==> src/rtl/gfx_mem_arbiter.sv <==
`timescale 1ns/1ps
`default_nettype none
// ============================================================================
// Module : gfx_mem_arbiter
// Brief  : Round-robin, hold-while-rts arbiter for fill_rect/draw_line/blit
//          onto one graphics-memory port, with tagged read-return broadcast.
// Rev    : 1.0  initial release
// ============================================================================
module gfx_mem_arbiter #(
    parameter int NUM_REQ   = 3,
    parameter int MAX_BURST = 64,
    parameter int RD_DEPTH  = 4
) (
    input  logic                   clk,
    input  logic                   rst_,
    input  logic [NUM_REQ-1:0]     req_rts,
    output logic [NUM_REQ-1:0]     req_rtr,
    input  logic [NUM_REQ-1:0]     req_op,
    input  logic [4*NUM_REQ-1:0]   req_wben,
    input  logic [16*NUM_REQ-1:0]  req_addr,
    input  logic [32*NUM_REQ-1:0]  req_data,
    output logic                   mem_rts,
    input  logic                   mem_rtr,
    output logic                   mem_op,
    output logic [3:0]             mem_wben,
    output logic [15:0]            mem_addr,
    output logic [31:0]            mem_data,
    input  logic                   mem_rd_valid,
    input  logic [31:0]            mem_rd_data,
    output logic                   bcast_xfc,
    output logic [31:0]            bcast_data,
    output logic [1:0]             bcast_id,
    output logic                   rd_err
);

    localparam int CW = (MAX_BURST > 0) ? $clog2(MAX_BURST + 1) : 1;
    localparam int AW = (RD_DEPTH > 1) ? $clog2(RD_DEPTH) : 1;

    typedef enum logic [0:0] {
        S_IDLE  = 1'b0,
        S_GRANT = 1'b1
    } state_t;

    state_t                r_state, w_state_nxt;
    logic [1:0]            r_gnt, r_last, w_gnt_nxt, w_pick;
    logic [CW-1:0]         r_burst_cnt;
    logic [1:0]            r_fifo [RD_DEPTH];
    logic [AW-1:0]         r_wr_ptr, r_rd_ptr;
    logic [AW:0]           r_fifo_cnt;
    logic                  r_rd_err;

    logic                  w_grant, w_rts_g, w_op_g, w_others, w_full, w_empty;
    logic                  w_rd_block, w_forced, w_release, w_rtr_g, w_xfc;
    logic                  w_push, w_pop, w_rd_valid, w_cnt_sat;
    logic [NUM_REQ-1:0]    w_gnt_1h;

    assign w_grant    = (r_state == S_GRANT);
    assign w_rts_g    = req_rts[r_gnt];
    assign w_op_g     = req_op[r_gnt];
    assign w_gnt_1h   = NUM_REQ'(1) << r_gnt;
    assign w_others   = |(req_rts & ~w_gnt_1h);
    assign w_full     = (r_fifo_cnt == (AW+1)'(RD_DEPTH));
    assign w_empty    = (r_fifo_cnt == '0);
    assign w_cnt_sat  = (MAX_BURST != 0) && (r_burst_cnt == CW'(MAX_BURST));

    assign w_rd_block = w_grant & w_op_g & w_full;
    assign w_forced   = w_cnt_sat & w_others;
    assign w_release  = w_grant & (~w_rts_g | w_forced);
    assign w_rtr_g    = w_grant & mem_rtr & ~w_rd_block & ~w_release;
    assign w_xfc      = w_rtr_g & w_rts_g;
    assign w_push     = w_xfc & w_op_g;

    // Read-return path is gated by reset so the broadcast bus is quiet in reset.
    assign w_rd_valid = mem_rd_valid & rst_;
    assign w_pop      = w_rd_valid & ~w_empty;

    assign req_rtr    = w_rtr_g ? w_gnt_1h : '0;
    assign mem_rts    = w_grant & w_rts_g & ~w_rd_block;
    assign mem_op     = w_grant ? w_op_g : 1'b0;
    assign mem_wben   = w_grant ? req_wben[4*r_gnt +: 4]   : 4'h0;
    assign mem_addr   = w_grant ? req_addr[16*r_gnt +: 16] : 16'h0;
    assign mem_data   = w_grant ? req_data[32*r_gnt +: 32] : 32'h0;

    assign bcast_xfc  = w_rd_valid;
    assign bcast_data = w_rd_valid ? mem_rd_data : 32'h0;
    assign bcast_id   = w_pop ? r_fifo[r_rd_ptr] : 2'b00;
    assign rd_err     = r_rd_err;

    // Lowest k wins: scan last+1, last+2, last+3 (mod NUM_REQ).
    always_comb begin
        w_pick = r_last;
        for (int k = NUM_REQ; k >= 1; k--) begin
            if (req_rts[(int'(r_last) + k) % NUM_REQ]) begin
                w_pick = 2'((int'(r_last) + k) % NUM_REQ);
            end
        end
    end

    always_comb begin
        w_state_nxt = r_state;
        w_gnt_nxt   = r_gnt;
        case (r_state)
            S_IDLE: begin
                if (|req_rts) begin
                    w_state_nxt = S_GRANT;
                    w_gnt_nxt   = w_pick;
                end
            end
            S_GRANT: begin
                if (w_release) begin
                    w_state_nxt = S_IDLE;
                end
            end
            default: w_state_nxt = S_IDLE;
        endcase
    end

    always_ff @(posedge clk or negedge rst_) begin
        if (!rst_) begin
            r_state     <= S_IDLE;
            r_gnt       <= 2'd0;
            r_last      <= 2'd2;
            r_burst_cnt <= '0;
        end else begin
            r_state <= w_state_nxt;
            r_gnt   <= w_gnt_nxt;
            if (w_release) begin
                r_last      <= r_gnt;
                r_burst_cnt <= '0;
            end else if (w_xfc && !w_cnt_sat) begin
                r_burst_cnt <= r_burst_cnt + CW'(1);
            end
        end
    end

    always_ff @(posedge clk or negedge rst_) begin
        if (!rst_) begin
            r_wr_ptr   <= '0;
            r_rd_ptr   <= '0;
            r_fifo_cnt <= '0;
            r_rd_err   <= 1'b0;
        end else begin
            if (w_push) r_wr_ptr <= r_wr_ptr + AW'(1);
            if (w_pop)  r_rd_ptr <= r_rd_ptr + AW'(1);
            if (w_push && !w_pop)      r_fifo_cnt <= r_fifo_cnt + (AW+1)'(1);
            else if (w_pop && !w_push) r_fifo_cnt <= r_fifo_cnt - (AW+1)'(1);
            if (w_rd_valid && w_empty) r_rd_err <= 1'b1;
        end
    end

    always_ff @(posedge clk) begin
        if (w_push) r_fifo[r_wr_ptr] <= r_gnt;
    end

endmodule
`default_nettype wire

==> config.mk <==
export PLATFORM = ihp-sg13g2
export DESIGN_NAME = gfx_mem_arbiter
export DESIGN_NICKNAME = d
export VERILOG_FILES = /design/src/rtl/gfx_mem_arbiter.sv
export SDC_FILE = /design/constraint.sdc
export NUM_CORES = 1
export LEC_CHECK = 0
export ABC_AREA = 1
export BUFFER_PORTS_ARGS = -buffer_cell sg13g2_buf_4
export CORE_ASPECT_RATIO = 0.5
export CORE_MARGIN = 22
export CORE_UTILIZATION = 43
export CTS_BUF_LIST = sg13g2_buf_16
export DETAILED_ROUTE_END_ITERATION = 8
export PLACE_DENSITY_LB_ADDON = 0.08
export SLEW_MARGIN = 15
export SYNTH_ARGS = -nofsm -noshare
export SYNTH_HDL_FRONTEND = slang
export SYNTH_SLANG_ARGS = --single-unit
==> constraint.sdc <==
create_clock -name clk -period 3.3 [get_ports clk]
set_clock_uncertainty 0.15 [all_clocks]
set_input_delay 0.33 -clock clk [delete_from_list [all_inputs] [get_ports clk]]
set_output_delay 0.33 -clock clk [all_outputs]
set_load 0.05 [all_outputs]
==> results.cfg, run 1 <==
[status]
run_status = complete, no violations

[logic_synthesis]
netlist-cell-type-count = 25
post_synth_inst_count = 409
synth.top_cell.area_share_pct = 29.09
syn_avg_cell_area_um2 = 11.53
yosysSeqAreaShare_pct = 29.09
synth_largest_area_cell = sg13g2_dfrbpq_1
synth.cells.most_frequent = sg13g2_nand2_1, sg13g2_a21oi_1, sg13g2_a22oi_1
number_of_synthesized_register_bits = 28
post_synth_instance_area_um2 = 4717
netlist_top_cells_area = sg13g2_dfrbpq_1, sg13g2_nand2_1, sg13g2_a22oi_1, sg13g2_a21oi_1, sg13g2_nor2b_1
yosys_warnings = 1
synth_most_common_cell = sg13g2_nand2_1
synth_top_flop_cell = sg13g2_dfrbpq_1

[worst_setup_path]
timing.critical_path.fanout_max = 8
timing.critical_path.from_type = register
crit_path_max_delay_family = buffers and inverters
endpoint_kind = primary output
crit_path_cells = inv_2 > nand2_1 > inv_1 > buf_1 > buf_1 > buf_1 > a22oi_1 > a21oi_1 > buf_4
timing.setup.critical_path_class = register to primary output
timing.critical_path.depth = 9
worst-r2r-cell-count = 12
worstPathArrival_ns = 1.82
slowest_stage = sg13g2_dfrbpq_1
cp_data_required_time_ns = 2.82
cp_common_cell = sg13g2_buf_1
crit_path_max_incr_delay_ns = 0.22
critPathBufInv = 6

[routing]
vias_per_cell = 5.689
detail_route.iter0.violations = 352
drt_wl_total_mm = 24.33
dr_vias = 4136
detail_route.wl_per_cell_um = 33.46
firstDrtPassIters = 5
ant_nets = 0
residual_drc_count = 0

[floorplanning]
die_h_um = 118.1
fp-row-count = 19
io_pins = 291
die_w_um = 192.1
coreArea_um2 = 10620
start_util_pct = 44.43
die_area_um2 = 22680
tap-cell-count = 0

[sta]
post-route-min-period_ns = 2.297
fin_tns_setup_ns = 0
rsz0062_at_grt = no
max_freq_mhz = 435.3
setup_viol_count_final = 0
finalMaxSlewViolations = 0
hold_viol = 0
relSlewSlack_pct = 91.77
worst_slew_pin_slew_ns = 0.2063
pins_over_their_fanout_limit = 0
final.period_utilization_pct = 69.62

[clocking]
hold_buffers_post_cts = 0
clock_pin_slew_on_the_worst_setup_and_hold_paths_ns = 0.02
htree_levels = 2
cts.sink_count = 28
cts_setup_buffers = 0
post_cts_resized = 0
cts_root_buffer = sg13g2_buf_16
tritoncts_clock_tree = done
worst_skew_pair.late_latency_ns = 0.13
cts_made_buffers = 5
clockBufferDepth = 2

[place]
detailedPlacementHpwl_mm = 22.02
placement.io_buffers = 290
gp_congestion = 0.7287
dp.cells = 722
post_dp_cell_area_um2 = 9077

[final_layout]
nets = 927
fin_area_um2 = 9304
num_antenna_cells = 0
drive_above_1_share_pct = 42.78
instances_no_fill = 727
flow.area_growth_from_synthesis_pct = 97.23

[power_and_ir_drop]
post-layout-total-power_mw = 3.080
power-per-cell-area_nw_per_um2 = 331.0
maximum_vdd_drop_v = 0.005501
cellLeakagePower_nw = 194.2

[grt]
global_route.overflow_total = 0
antenna_found_initial = 0
number_of_global_route_vias_before_repair = 3954
grt_pass1_wl_mm = 33.94
pin_count_of_the_biggest_net_entering_global_routing = 9
gr-usage-all-layers_pct = 13.86

[flow_run]
cap_violations = 0

[worst_hold_path]
depth_of_the_worst_hold_timing_path = 1
hold_path_class = register to register
## sequential cells by signal, indices dropped and copies added (netlist names), 2 cells and up
| register | flops |
|---|---|
| r_burst_cnt | 7 |
| r_fifo | 8 |
| r_fifo_cnt | 3 |
| r_gnt | 2 |
| r_last | 2 |
| r_rd_ptr | 2 |
| r_wr_ptr | 2 |
## cell usage in the layout, fill, tap and decap left out, drive strengths merged
cell	count
inv	26
nor2	34
and2	4
nand2b	8
buf	335
a22oi	46
tiehi	8
xnor2	7
nand3	12
nand2	87
o21ai	17
nor3	8
a21oi	52
dfrbpq	28
a221oi	8
nand4	2
nor2b	45
## cells by family after synthesis
kind of cell	synth area share, %
other	0.1539
XOR/XNOR	2.155
AO/OA/AOI/OAI	26.32
AND/OR/NAND/NOR	35.09
flip-flops	29.09
buffers and inverters	7.195
## worst register-to-register path: cells and delay by family, from the launching register on
kind | cells | stage delay, ns
and+or+nand+nor | 10 | 0.95
DFF | 1 | 0.23
buffers and inverters | 1 | 0.20
AOI/OAI and AO/OA | 1 | 0.11
## area by class of cell
class                   count  area (um2)
tie cells                   8       58.06
repair buffers            330        4500
clock buffers               5       226.8
flip-flops and latches     28        1372
fillers                   379        1314
multi-input cells         330        2999
inverters                  26       148.8
## path summary, 6_finish.rpt
kind / from / endpoint / slack [ns]
min in group asynchronous: rst_ / r_rd_ptr[0] / 0.23
min: rd_err / rd_err / 0.13
min reg2reg: rd_err / rd_err / 0.13
max: r_gnt[1] / mem_data[10] / 1.00
max in group asynchronous: rst_ / r_burst_cnt[3] / 2.27
max reg2reg: r_gnt[0] / r_fifo[3][0] / 1.53
## layer usage
metal | up-vias | GRT usage, % | wire length [um]
Metal1 | 2049 | - | -
Metal2 | 1893 | 31.70 | 10820
Metal3 | 186 | 23.80 | 12370
Metal4 | 8 | 0.7378 | 1053
Metal5 | - | 0.1244 | 90
## power by group
group	switching (mW)	total, mW	internal [mW]
clock	0.0917	0.312	0.221
combinational	1.34	2.07	0.730
sequential	0.0644	0.696	0.632
total	1.50	3.08	1.58
## per-stage QoR
stage	setup WS [ns]	utilization [%]	hold slack, ns
detailed placement	1.171	85.49	0.1302
finish	1.003	87.63	0.1321
CTS	1.016	87.63	0.1361
global placement	1.326	85.49	0.1196
floorplan	1.620	-	0.1102
global route	0.8270	87.63	0.1460
(Power assumes the default switching activity.)
==> run 2, diff against run 1 <==
--- a/config.mk
+++ b/config.mk
@@ -9,7 +9,7 @@
 export BUFFER_PORTS_ARGS = -buffer_cell sg13g2_buf_4
 export CORE_ASPECT_RATIO = 0.5
 export CORE_MARGIN = 22
-export CORE_UTILIZATION = 43
+export CORE_UTILIZATION = 36
 export CTS_BUF_LIST = sg13g2_buf_16
 export DETAILED_ROUTE_END_ITERATION = 8
 export PLACE_DENSITY_LB_ADDON = 0.08
==> constraint.sdc (replaced) <==
create_clock -name clk -period 1.9 [get_ports clk]
set_clock_uncertainty 0.15 [all_clocks]
set_input_delay 0.19 -clock clk [delete_from_list [all_inputs] [get_ports clk]]
set_output_delay 0.19 -clock clk [all_outputs]
set_load 0.05 [all_outputs]
==> results.cfg, run 2 (synthesis gave the netlist of run 1 again) <==
[status]
run_status = complete, no violations

[sta]
max_freq_mhz = 576.7
final.period_utilization_pct = 91.27
rsz0062_at_grt = no
pins_over_their_fanout_limit = 0
post-route-min-period_ns = 1.734
fin_tns_setup_ns = 0
hold_viol = 0
setup_viol_count_final = 0
worst_slew_pin_slew_ns = 0.2462
finalMaxSlewViolations = 0
relSlewSlack_pct = 90.18

[power_and_ir_drop]
sw_frac_of_total_pct = 47.90
clock_power_share_pct = 10.1
power.share.combinational_pct = 67.3
p_seq_share_pct = 22.6
maximum_vdd_drop_v = 0.009358
power.net_switching_mw = 2.565
cellLeakagePower_nw = 309.0
power-per-cell-area_nw_per_um2 = 573.0
post-layout-total-power_mw = 5.355
power.internal_mw = 2.789

[worst_setup_path]
slowest_stage = sg13g2_dfrbpq_1
regToRegStartpoint = r_gnt[1]
setup.reg_to_reg.worst_slack_ns = 0.27
cp_common_cell = sg13g2_nand2_1
crit_path_max_delay_family = buffers and inverters
worst-r2r-cell-count = 11
endpoint_kind = primary output
timing.setup.critical_path_class = register to primary output
r2r_end = r_fifo[3][1]
cp_data_required_time_ns = 1.56
worstPathArrival_ns = 1.39
critPathBufInv = 5
crit_path_cells = inv_4 > nand2_1 > inv_1 > buf_2 > buf_1 > nand2_1 > a21oi_1 > buf_4
timing.critical_path.fanout_max = 8
crit_path_max_incr_delay_ns = 0.23
timing.critical_path.from_type = register

[clocking]
cts_setup_buffers = 0
tritoncts_clock_tree = done
cts.sink_count = 28
cts_root_buffer = sg13g2_buf_16
hold_buffers_post_cts = 0
clockBufferDepth = 2
worst_skew_pair.late_latency_ns = 0.14
cts_made_buffers = 5
clock_pin_slew_on_the_worst_setup_and_hold_paths_ns = 0.02
htree_levels = 2

[routing]
detail_route.wl_per_cell_um = 31.36
dr_vias = 3826
firstDrtPassIters = 5
vias_per_cell = 5.248
ant_nets = 0
detail_route.iter0.violations = 198
drt_wl_total_mm = 22.87
residual_drc_count = 0

[grt]
pin_count_of_the_biggest_net_entering_global_routing = 9
grt_pass1_wl_mm = 31.94
gr-usage-all-layers_pct = 11.37
number_of_global_route_vias_before_repair = 3899
antenna_found_initial = 0
global_route.overflow_total = 0

[floorplanning]
tap-cell-count = 0
coreArea_um2 = 12840
die_w_um = 205.9
start_util_pct = 36.74
fp-row-count = 21
die_area_um2 = 25720
die_h_um = 124.9
io_pins = 291

[final_layout]
num_antenna_cells = 0
drive_above_1_share_pct = 43.62
layout_commonest_cell = sg13g2_buf_4
multiInputGateArea_um2 = 2999
nFillCells = 659
register_with_the_highest_flop_count = r_fifo
biggestRegsByFlops = r_fifo x8, r_burst_cnt x7, r_fifo_cnt x3
layout_common_cells = sg13g2_buf_4, sg13g2_nand2_1, sg13g2_a21oi_1, sg13g2_a22oi_1, sg13g2_nor2b_1
largest_reg_flops = 8
nets = 929
flow.area_growth_from_synthesis_pct = 98.12
ff_latch_area_um2 = 1372

[worst_hold_path]
hold_path_class = primary input to asynchronous set/reset pin

[place]
placement.io_buffers = 290
detailedPlacementHpwl_mm = 20.82
gp_congestion = 0.6881

[flow_run]
cap_violations = 0
-- run 2: area by class of cell --
cell class / count / area share (%)
Clock buffer: 5 / 2.427
Inverter: 26 / 1.611
Multi-Input combinational cell: 330 / 32.09
Sequential cell: 28 / 14.68
Tie cell: 8 / 0.6212
Timing Repair Buffer: 332 / 48.57
-- run 2: through the flow --
step | util, % | area (um2) | hold slack (ns) | std cells | setup WS [ns]
floorplan | - | 4768 | 0.1102 | 416 | 0.3604
global placement | 71.00 | 9117 | 0.1259 | 724 | 0.3362
detailed placement | 71.00 | 9117 | 0.1268 | 724 | 0.2822
CTS | 72.77 | 9344 | 0.1081 | 729 | 0.1166
global route | 72.79 | 9346 | 0.1101 | 729 | 0.03302
finish | 72.79 | 9346 | 0.1113 | 729 | 0.1660
-- run 2: worst max-delay path by stage --
stage / slack (ns) / start / to / cells after the start
after floorplan: 0.36 / r_gnt[1] / mem_addr[13] / 7
after global placement: 0.34 / r_gnt[1] / mem_data[28] / 8
after detailed placement: 0.28 / r_gnt[1] / mem_data[25] / 8
after CTS: 0.12 / r_gnt[1] / mem_data[25] / 8
after global routing: 0.03 / r_gnt[0] / mem_data[6] / 8
final: 0.17 / r_gnt[0] / mem_addr[9] / 8
-- run 2: repair_timing --
action | 4_1_cts | 5_1_grt
hold endpoints to repair | 0 | 0
endpoints found under the setup margin | 0 | 2
gates resized for setup | 0 | 1
-- run 2: power groups by stage --
stage                     combinational (mW)  clock (mW)  sequential [mW]
final                                   3.61       0.541             1.21
after global routing                    3.85       0.566             1.23
after CTS                               3.61       0.545             1.21
after detailed placement                3.59           0             1.21
after global placement                  3.56           0             1.21
after floorplan                         2.14           0             1.20
-- run 2: metal layers --
layer   vias to the layer above  track usage, %  routed length [um]
Metal4                        4         0.06961                 384
Metal3                       55           21.22               12330
Metal2                     1713           24.23               10020
Metal5                        -          0.2169                 124
Metal1                     2054               -                   -
==> run 3, diff against run 2 <==
--- a/config.mk
+++ b/config.mk
@@ -5,11 +5,10 @@
 export SDC_FILE = /design/constraint.sdc
 export NUM_CORES = 1
 export LEC_CHECK = 0
-export ABC_AREA = 1
 export BUFFER_PORTS_ARGS = -buffer_cell sg13g2_buf_4
 export CORE_ASPECT_RATIO = 0.5
 export CORE_MARGIN = 22
-export CORE_UTILIZATION = 36
+export CORE_UTILIZATION = 37
 export CTS_BUF_LIST = sg13g2_buf_16
 export DETAILED_ROUTE_END_ITERATION = 8
 export PLACE_DENSITY_LB_ADDON = 0.08
==> results.cfg, run 3 <==
[logic_synthesis]
synth_top_flop_cell = sg13g2_dfrbpq_1
synth.cells.most_frequent = sg13g2_nor2_1, sg13g2_mux2_1, sg13g2_a22oi_1
netlist_top_cells_area = sg13g2_dfrbpq_1, sg13g2_mux2_1, sg13g2_a22oi_1, sg13g2_nor2_1, sg13g2_and2_1
yosys_warnings = 1
synth.top_cell.area_share_pct = 26.20
synth_most_common_cell = sg13g2_nor2_1
number_of_synthesized_register_bits = 28
post_synth_inst_count = 369
yosysSeqAreaShare_pct = 26.20
post_synth_instance_area_um2 = 5238
synth_largest_area_cell = sg13g2_dfrbpq_1
netlist-cell-type-count = 35
syn_avg_cell_area_um2 = 14.20

[clocking]
cts.sink_count = 28
tritoncts_clock_tree = done
cts_root_buffer = sg13g2_buf_16
clock_pin_slew_on_the_worst_setup_and_hold_paths_ns = 0.02
clockBufferDepth = 2
hold_buffers_post_cts = 0
cts_made_buffers = 5
htree_levels = 2
worst_skew_pair.late_latency_ns = 0.14

[sta]
rsz0062_at_grt = no
worst_slew_pin_slew_ns = 0.2882
finalMaxSlewViolations = 0
max_freq_mhz = 566.0
post-route-min-period_ns = 1.767
relSlewSlack_pct = 88.51
pins_over_their_fanout_limit = 0
setup_viol_count_final = 0
fin_ws_ns = 0.1331
final.period_utilization_pct = 92.99
hold_viol = 0
fin_tns_setup_ns = 0

[grt]
grt_pass1_wl_mm = 31.84
gr-usage-all-layers_pct = 10.74
global_route.overflow_total = 0
antenna_found_initial = 0
number_of_global_route_vias_before_repair = 3832
pin_count_of_the_biggest_net_entering_global_routing = 9

[power_and_ir_drop]
cellLeakagePower_nw = 369.9
power-per-cell-area_nw_per_um2 = 561.0
post-layout-total-power_mw = 5.435
maximum_vdd_drop_v = 0.01649

[routing]
residual_drc_count = 0
dr_wl_metal4_um = 199
firstDrtPassIters = 4
dr_vias = 3731
ant_nets = 0
vias_per_cell = 5.463
detail_route.iter0.violations = 172
detail_route.wl_per_cell_um = 33.54
route.layer.metal2.wl_mm = 12.39
drt_wl_total_mm = 22.91
metal3WireLength_mm = 10.31

[final_layout]
largest_reg_flops = 8
biggestRegsByFlops = r_fifo x8, r_burst_cnt x7, r_fifo_cnt x3
fin_area_um2 = 9687
nFillCells = 671
register_with_the_highest_flop_count = r_fifo
layout_common_cells = sg13g2_buf_4, sg13g2_nor2_1, sg13g2_mux2_1, sg13g2_a22oi_1, sg13g2_buf_1
nets = 883
drive_above_1_share_pct = 45.10
flow.area_growth_from_synthesis_pct = 84.93
finish.utilization_pct = 69.34
num_antenna_cells = 0
layout_commonest_cell = sg13g2_buf_4

[worst_setup_path]
crit_path_cells = buf_1 > buf_2 > buf_2 > mux2_1 > a22oi_1 > nor2_1 > buf_4
setup.reg_to_reg.worst_slack_ns = 0.14
cp_data_required_time_ns = 1.56
timing.critical_path.from_type = register
crit_path_max_incr_delay_ns = 0.27
slowest_stage = sg13g2_dfrbpq_1
timing.setup.critical_path_class = register to primary output
endpoint_kind = primary output
regToRegStartpoint = r_gnt[0]
worst-r2r-cell-count = 7
timing.critical_path.fanout_max = 8
worstPathArrival_ns = 1.43
cp_common_cell = sg13g2_buf_2
r2r_end = r_fifo_cnt[1]

[place]
gp_congestion = 0.6632
detailedPlacementHpwl_mm = 20.97
post-place-ws_ns = 0.1416
placement.io_buffers = 290
post_dp_cell_area_um2 = 9451

[floorplanning]
die_area_um2 = 27200
tap-cell-count = 0
fp-row-count = 22
io_pins = 291
die_h_um = 128.1
coreArea_um2 = 13970
die_w_um = 212.3
start_util_pct = 37.49

[flow_run]
cap_violations = 0

[worst_hold_path]
hold_path_class = primary input to asynchronous set/reset pin

[status]
run_status = complete, no violations
## run 3: changes by cell type after synthesis, moves of 7 or more
| cell | change |
|---|---|
| sg13g2_nand2_1 | -66 |
| sg13g2_mux2_1 | +62 |
| sg13g2_a21oi_1 | -44 |
| sg13g2_nor2b_1 | -43 |
| sg13g2_and2_1 | +34 |
| sg13g2_nor2_1 | +34 |
| sg13g2_inv_1 | -19 |
| sg13g2_nand2_2 | -7 |
| sg13g2_o21ai_1 | -7 |
## run 3: per-stage QoR
| stage | hold slack (ns) | cells |
|---|---|---|
| finish | 0.09797 | 683 |
| global route | 0.09138 | 683 |
| CTS | 0.09199 | 683 |
| detailed placement | 0.1297 | 678 |
| global placement | 0.1285 | 678 |
| floorplan | 0.1209 | 376 |
## run 3: critical path: cells and delay by family (launching register included)
family / cells / cell delay, ns
buffers and inverters: 4 / 0.66
flip-flops: 1 / 0.27
multiplexers: 1 / 0.20
AO/OA/AOI/OAI: 1 / 0.10
AND/OR/NAND/NOR: 1 / 0.06
## run 3: worst max-delay path by stage
| stage | slack (ns) | cells past startpoint | from | to |
|---|---|---|---|---|
| CTS | 0.06 | 7 | r_gnt[0] | mem_data[20] |
| floorplan | 0.14 | 7 | r_gnt[0] | req_rtr[0] |
| global route | 0.01 | 7 | r_gnt[0] | mem_addr[14] |
| finish | 0.13 | 7 | r_gnt[0] | mem_addr[14] |
| global placement | 0.22 | 7 | r_gnt[0] | mem_addr[8] |
| detailed placement | 0.14 | 7 | r_gnt[0] | r_fifo_cnt[1] |
## run 3: logic make-up (layout without fill, tap and decap cells)
family          Yosys count  in the layout  share of synthesized area [%]
simple gates            146            146                          23.46
compound gates           73             73                          14.69
mux                      68             68                          24.46
buf+inv                  44            351                          8.559
flops                    28             28                          26.20
xor+xnor                  9              9                          2.495
other cells               1              8                         0.1386
## run 3: layout make-up
class,instances,area (um2),area share [%]
Multi-Input combinational cell,296,3411,35.21
Clock buffer,5,226.8,2.341
Sequential cell,28,1372,14.16
Tie cell,8,58.06,0.5994
Timing Repair Buffer,339,4574,47.22
Inverter,7,45.36,0.4683
## run 3: per-layer routing
metal	global-route usage, %	up-vias	part of all wire, %
Metal5	0	-	0.017
Metal2	26.59	1734	54
Metal4	0	2	0.87
Metal3	17.57	42	45
Metal1	-	1953	-
## run 3: report_power, final
part	switching, mW	internal [mW]
logic	2.14	1.56
registers	0.133	1.06
clock network	0.160	0.383
total	2.43	3.00
## run 3: repair_timing
action                                  in CTS  in global routing
setup buffers                                0                  0
gates resized for setup                      1                  4
gates cloned                                 0                  0
hold endpoints to repair                     0                  0
endpoints found under the setup margin       2                 22
